File: config.mk
export PLATFORM = asap7
export DESIGN_NAME = serial_rotate_right
export DESIGN_NICKNAME = d
export VERILOG_FILES = /design/src/rtl/serial_rotate_right.sv
export SDC_FILE = /design/constraint.sdc
export NUM_CORES = 1
export LEC_CHECK = 0
export BUFFER_PORTS_ARGS = -buffer_cell BUFx2_ASAP7_75t_R
export CORE_MARGIN = 0.75
export CORE_UTILIZATION = 52
export CORNER = BC
export CTS_BUF_LIST = BUFx16f_ASAP7_75t_R
export DETAILED_ROUTE_END_ITERATION = 8
export PLACE_DENSITY = 0.8
export SYNTH_ARGS = -nofsm -noshare
export SYNTH_HDL_FRONTEND = slang
export SYNTH_SLANG_ARGS = --single-unit
File: constraint.sdc
# times in ps, capacitances in fF
create_clock -name clk -period 180 [get_ports clk]
set_clock_uncertainty 10 [all_clocks]
set_input_delay 36 -clock clk [delete_from_list [all_inputs] [get_ports clk]]
set_output_delay 36 -clock clk [all_outputs]
set_load 10 [all_outputs]
File: src/rtl/serial_rotate_right.sv
// serial_rotate_right: multi-cycle rotate-right unit that undoes a barrel
// shifter's rotate-left. A captured word moves one bit position per clock
// until the requested distance is used up. The result is then held until
// downstream takes it. Valid/ready handshakes are used on both sides.
module serial_rotate_right #(
  parameter int WIDTH = 10,
  parameter int SHW   = 3
) (
  input  logic             clk,
  input  logic             rst_n,
  input  logic             in_valid,
  output logic             in_ready,
  input  logic [WIDTH-1:0] data_in,
  input  logic [SHW-1:0]   shift_amt,
  output logic             out_valid,
  input  logic             out_ready,
  output logic [WIDTH-1:0] data_out,
  output logic             busy
);

  typedef enum logic [1:0] {
    IDLE  = 2'd0,
    SHIFT = 2'd1,
    DONE  = 2'd2
  } state_t;

  state_t         state;
  state_t         state_nxt;
  logic [SHW-1:0] count;

  // Rotate right by a single position: the LSB wraps around into the MSB.
  function automatic logic [WIDTH-1:0] rotr1(input logic [WIDTH-1:0] x);
    return {x[0], x[WIDTH-1:1]};
  endfunction

  // Registered state, working word and remaining-distance counter.
  always_ff @(posedge clk or negedge rst_n) begin
    if (!rst_n) begin
      state    <= IDLE;
      data_out <= '0;
      count    <= '0;
    end else begin
      state <= state_nxt;
      case (state)
        IDLE: begin
          if (in_valid) begin
            data_out <= data_in;
            count    <= shift_amt;
          end
        end
        SHIFT: begin
          if (count != '0) begin
            data_out <= rotr1(data_out);
            count    <= count - SHW'(1);
          end
        end
        default: begin
        end
      endcase
    end
  end

  // Next state. Leaving DONE always passes through IDLE, so a new request
  // cannot be accepted in the same cycle that the result is consumed.
  always_comb begin
    state_nxt = state;
    case (state)
      IDLE:    if (in_valid)      state_nxt = SHIFT;
      SHIFT:   if (count == '0)   state_nxt = DONE;
      DONE:    if (out_ready)     state_nxt = IDLE;
      default:                    state_nxt = IDLE;
    endcase
  end

  assign in_ready  = (state == IDLE);
  assign out_valid = (state == DONE);
  assign busy      = (state != IDLE);

endmodule

==> results of run 1 <==
worst max-delay path, stage by stage (launching register included):
cell and delay (ps):
DFFASRHQNx1 54, AND2x2 28, BUFx3 22
layout make-up:
class                   count  area, sq um  share of cell area
multi-input cells          61         6.40               0.330
well taps                  38         1.11              0.0571
clock buffers               3        0.962              0.0496
inverters                  18        0.904              0.0466
repair buffers             43         3.62               0.186
flip-flops and latches     15         5.69               0.293
clock inverters             1       0.0583             0.00301
tie cells                  15        0.656              0.0338
power by group through the flow:
stage,combinational [mW],sequential [mW],clock (mW)
global placement,0.866,0.319,0
detailed placement,0.873,0.321,0
CTS,0.912,0.317,0.209
finish,0.932,0.318,0.209
global route,0.965,0.324,0.215
floorplan,0.778,0.308,0
kinds of logic (layout without fill, tap and decap cells):
group / Yosys count / in the layout / share of synthesized area
buffers and inverters: 26 / 65 / 0.136
and+or+nand+nor: 33 / 33 / 0.224
AOI/OAI and AO/OA: 28 / 28 / 0.232
other: 1 / 15 / 0.00312
DFF: 15 / 15 / 0.405
flip-flops by register name, summed over array words and instances, names as in the netlist:
register  flops
data_out     10
count         3
state         2
repair_timing:
| action | CTS | global route |
|---|---|---|
| gates resized for setup | 4 | 4 |
| endpoints found under the setup margin | 3 | 3 |
| setup buffers | 4 | 2 |
| pin swaps | 1 | 1 |
through the flow:
step | std cells | power [mW] | instance area [sq um]
6_report | 194 | 1.46 | 19.4
5_1_grt | 194 | 1.50 | 19.4
4_1_cts | 192 | 1.44 | 19.1
3_5_place_dp | 184 | 1.19 | 17.7
3_3_place_gp | 184 | 1.19 | 17.7
2_1_floorplan | 117 | 1.09 | 14.7
cells in the mapped netlist, drive strengths merged:
cell | n | area, sq um
OR4 | 3 | 0.306
AND4 | 10 | 1.02
INV | 18 | 0.889
AOI21 | 10 | 1.17
AO21 | 1 | 0.0875
AND2 | 4 | 0.350
NAND2 | 3 | 0.321
AND3 | 1 | 0.0875
OA22 | 1 | 0.146
AO32 | 2 | 0.233
OAI21 | 11 | 1.28
BUF | 8 | 1.02
AO22 | 1 | 0.131
OA21 | 2 | 0.204
TIEHI | 1 | 0.0437
OR3 | 12 | 1.06
DFFASRHQN | 15 | 5.69
layer usage:
metal  up-vias  global-route usage  routed length, microns
M1         445                   -                       -
M2         638               0.181                      92
M4          24              0.0352                      29
M6           0                   0                       0
M5           0              0.0294                      16
M3          77               0.156                     136
M7           -                   0                       0
worst paths after layout:
check	slack (ps)	endpoint	start
min in group clk	16	state[1]	out_ready
max reg2reg	3	data_out[8]	state[1]
max	-0.2	in_ready	state[1]
min reg2reg	32	data_out[3]	data_out[3]
max in group asynchronous	146	data_out[3]	rst_n
min	3	data_out[5]	rst_n
==> metrics.csv, run 1 <==
stage,metric,value,unit
clock_tree,Post-CTS Hold Buffers,0,
pwr,Internal Pwr Total,0.784,mW
route,Iter 0 DRT Violations,27,
timing,Period minus WS final,180,ps
critical_path,Critical Path Sink Type,output pin,
final_layout,diode count,0,
clock_tree,Clock Tree Buf Depth,2,
clock_tree,clock sink count,15,
critical_path,Worst R2R Path Depth,6,
placed_design,DP HPWL,199,microns
clock_tree,Root Driver,BUFx16f,
clock_tree,TritonCTS Buffers,3,
pwr,total leakage power,10.8,nW
placed_design,Placer Congestion,0.520,
placed_design,PortBufs,29,
clock_tree,Skew-Pair Late Insertion Delay,28,ps
critical_path,worst setup path category,reg -> out,
timing,Worst Slack Setup Final,-0.220,ps
hold_path,Worst Hold Class,in -> async,
placed_design,DP Worst Slack,12.7,ps
final_layout,"most common cell after layout, fill and taps aside",BUFx2,
timing,FMAX,5550,MHz
synth,mapped cell area,14.0,sq um
synth,"Seq/Total Area, Yosys",0.405,
synth,Post-Syn Area per Cell,0.136,sq um
final_layout,share of layout cells above drive strength 1,0.378,
floorplanning,# rows,19,
pwr,clock power share,0.143,
route,# DRC,0,
floorplanning,Core ar.,26.6,sq um
timing,final count of hold timing violations,0,
route,post-DR vias/cell,6.10,
timing,Tcrit/Tclk final,1.00,
critical_path,CP Launch Type,flop,
final_layout,# nets final,174,
global_routing,first-pass GRT wire length,457,microns
global_routing,vias in the first global route,1088,
timing,RSZ-0062 raised after global routing,true,
final_layout,Util after Layout,0.729,
pwr,combinational power share,0.639,
timing,Slew @ Worst Pin,48.1,ps
job,max cap viols,0,
route,first drt pass iteration count,2,
clock_tree,CTS H-Tree Depth,1,
floorplanning,Ports,30,
status,violated checks,setup timing,
pwr,Net Sw Frac,0.463,
final_layout,Filler cells,128,
timing,Rel. slew slack,0.850,
pwr,Psw,0.676,mW
status,status,"complete, but fails checks",
clock_tree,"Clk pin slew, worst setup/hold paths",7,ps
timing,"Setup violations, final",1,
route,Post-Route WL,275,microns
floorplanning,DIE AREA,44.8,sq um
final_layout,Area Overhead vs Synth,38.1,%
clock_tree,TritonCTS clock tree,built,
critical_path,Crit Path Max Fanout,4,
pwr,PD cells,75300,mW/mm^2
timing,WHS,2.94,ps
final_layout,most frequent cells in the layout,"BUFx2, INVx1, DFFASRHQNx1, TIEHIx1, BUFx3",
timing,final setup TNS,-0.220,ps
global_routing,grt ovf,0,
synth,"flops & latches, synth",15,
global_routing,pin count of the biggest net entering global routing,20,
synth,post-synth cell types,22,
timing,max-slew violation count,0,
route,ANT nets after route,0,
pwr,worst vdd ir,32600,uV
critical_path,"Data required, critical path",134,ps
floorplanning,starting density of the core,0.528,
critical_path,CP Data Arrival Time,134,ps
route,drt wl/cell,1.42,microns
route,routed via count,1184,
floorplanning,Die H,6.70,microns
floorplanning,DIE WIDTH,6.70,microns
global_routing,Total GRT Usage,0.0814,
synth,YS warnings,1,
pwr,Seq pwr share,0.218,
synth,Mapped Cells,103,
(Power assumes the default switching activity.)
==> run 2, diff against run 1 <==
MAX_ROUTING_LAYER = M5   (was default)
==> run 2 against run 1 <==
The flow now finishes without violations. Core utilization down 1.1 points. Final cell count decreased by 1.5%. Sequential power about the same. Global-route usage grew 3.0 points. Worst hold slack better by 0.49 ps.
==> metrics.csv, run 2 (synthesis results as in run 1) <==
stage,metric,value,unit
status,status,"complete, no violations",
critical_path,reg-to-reg startpoint,state[0],
placed_design,DP Worst Slack,13.2,ps
global_routing,pin count of the biggest net entering global routing,20,
timing,FMAX,5660,MHz
pwr,worst vdd ir,38700,uV
floorplanning,Die H,6.70,microns
pwr,total power,1.44,mW
pwr,PD cells,75200,mW/mm^2
placed_design,PortBufs,29,
route,first drt pass iteration count,4,
critical_path,WP buf/inv,2,
final_layout,most frequent cells in the layout,"BUFx2, INVx1, DFFASRHQNx1, TIEHIx1",
final_layout,Biggest register,data_out,
timing,max-slew violation count,0,
timing,Slew @ Worst Pin,49.2,ps
timing,final count of hold timing violations,0,
final_layout,Area Overhead vs Synth,36.0,%
clock_tree,Root Driver,BUFx16f,
route,Iter 0 DRT Violations,27,
floorplanning,# rows,19,
final_layout,diode count,0,
timing,Worst Slack Setup Final,3.46,ps
job,max cap viols,0,
clock_tree,CTS H-Tree Depth,1,
clock_tree,clock sink count,15,
critical_path,CP max stage cell,DFFASRHQNx1,
floorplanning,starting density of the core,0.528,
pwr,total leakage power,10.5,nW
critical_path,worst flop-to-flop path endpoint,data_out[3],
clock_tree,Clock Tree Buf Depth,2,
final_layout,share of layout cells above drive strength 1,0.359,
placed_design,DP HPWL,204,microns
critical_path,Worst R2R Path Depth,6,
final_layout,"most common cell after layout, fill and taps aside",BUFx2,
global_routing,first-pass GRT wire length,478,microns
global_routing,grt ovf,0,
critical_path,CP Data Arrival Time,131,ps
clock_tree,Skew-Pair Late Insertion Delay,27,ps
route,ANT nets after route,0,
final_layout,# nets final,171,
clock_tree,TritonCTS Buffers,3,
hold_path,Worst Hold Class,in -> async,
timing,Tcrit/Tclk final,0.981,
critical_path,critical path's largest stage delay,45,ps
global_routing,Total GRT Usage,0.111,
route,M2 WL,97,microns
placed_design,Placer Congestion,0.550,
critical_path,"CP delay by family, top",flip-flops,
clock_tree,"Clk pin slew, worst setup/hold paths",7,ps
floorplanning,DIE WIDTH,6.70,microns
timing,Period minus WS final,177,ps
clock_tree,Post-CTS Hold Buffers,0,
route,DR WL M4,27,microns
route,# DRC,0,
route,routed via count,1142,
clock_tree,TritonCTS clock tree,built,
critical_path,flop-to-flop setup slack,12,ps
critical_path,Critical Path Sink Type,output pin,
final_layout,biggest regs,"data_out: 10 flops, count: 3 flops, state: 2 flops",
critical_path,"Data required, critical path",134,ps
critical_path,CP cell instances,"BUFx3, AND2x2, BUFx6f",
timing,Rel. slew slack,0.846,
final_layout,max FFs per register,10,
global_routing,vias in the first global route,1094,
floorplanning,Core ar.,26.6,sq um
route,M3 WL post-DR,133,microns
route,drt wl/cell,1.44,microns
route,post-DR vias/cell,5.98,
critical_path,worst setup path category,reg -> out,
critical_path,Crit Path Max Fanout,5,
timing,"Setup violations, final",0,
floorplanning,DIE AREA,44.8,sq um
route,Post-Route WL,275,microns
floorplanning,Ports,30,
critical_path,CP Launch Type,flop,
## run 2: cell types whose count changed in the layout (fill, tap and decap cells not counted)
cell    previous run  this run
INVx1             15        16
BUFx4f             2         0
BUFx3             12         9
BUFx6f             3         4
INVx2              2         1
BUFx2             26        27
## run 2: final cells by class
class / count / area, sq um
Clock buffer: 3 / 0.962
Clock inverter: 1 / 0.0583
Fill cell: 135 / 7.49
Inverter: 18 / 0.889
Multi-Input combinational cell: 61 / 6.40
Sequential cell: 15 / 5.69
Tap cell: 38 / 1.11
Tie cell: 15 / 0.656
Timing Repair Buffer: 40 / 3.34
## run 2: through the flow
| step | instance area (sq um) | util | instances | setup TNS, ps | hold WS, ps |
|---|---|---|---|---|---|
| after detailed placement | 17.6 | 0.661 | 183 | 0 | 31.4 |
| after global placement | 17.6 | 0.661 | 183 | 0 | 31.2 |
| after global routing | 19.1 | 0.718 | 191 | -0.363 | 5.21 |
| after CTS | 18.8 | 0.707 | 189 | 0 | 3.82 |
| after floorplan | 14.7 | - | 117 | 0 | 9.10 |
| final | 19.1 | 0.718 | 191 | 0 | 3.43 |
## run 2: repair_timing
item	4_1_cts	5_1_grt
pin swaps	0	1
setup buffers	2	2
setup endpoints to repair	3	3
resized for setup	2	4
## run 2: how the worst max path moves through the flow
stage | startpoint | to | slack, ps | cells past startpoint
2_1_floorplan | state[1] | busy | 3 | 2
3_3_place_gp | state[0] | data_out[1] | 16 | 6
3_5_place_dp | state[0] | data_out[2] | 13 | 6
4_1_cts | state[0] | out_valid | 0.8 | 3
5_1_grt | state[0] | out_valid | -0.4 | 3
6_report | state[0] | out_valid | 3 | 3
## run 2: per-layer routing
layer | global-route usage | vias to the layer above | share of wire
M7 | - | - | 0
M5 | 0.0294 | 0 | 0.058
M1 | - | 439 | -
M3 | 0.174 | 70 | 0.48
M6 | - | 0 | 0
M4 | 0.0235 | 24 | 0.098
M2 | 0.189 | 609 | 0.35
## run 2: where the power goes
| group | total [mW] | leakage (nW) | internal, mW | switching [mW] |
|---|---|---|---|---|
| Sequential | 0.315 | 1.79 | 0.240 | 0.0749 |
| Combinational | 0.914 | 7.68 | 0.374 | 0.540 |
| Clock | 0.207 | 1.01 | 0.154 | 0.0535 |
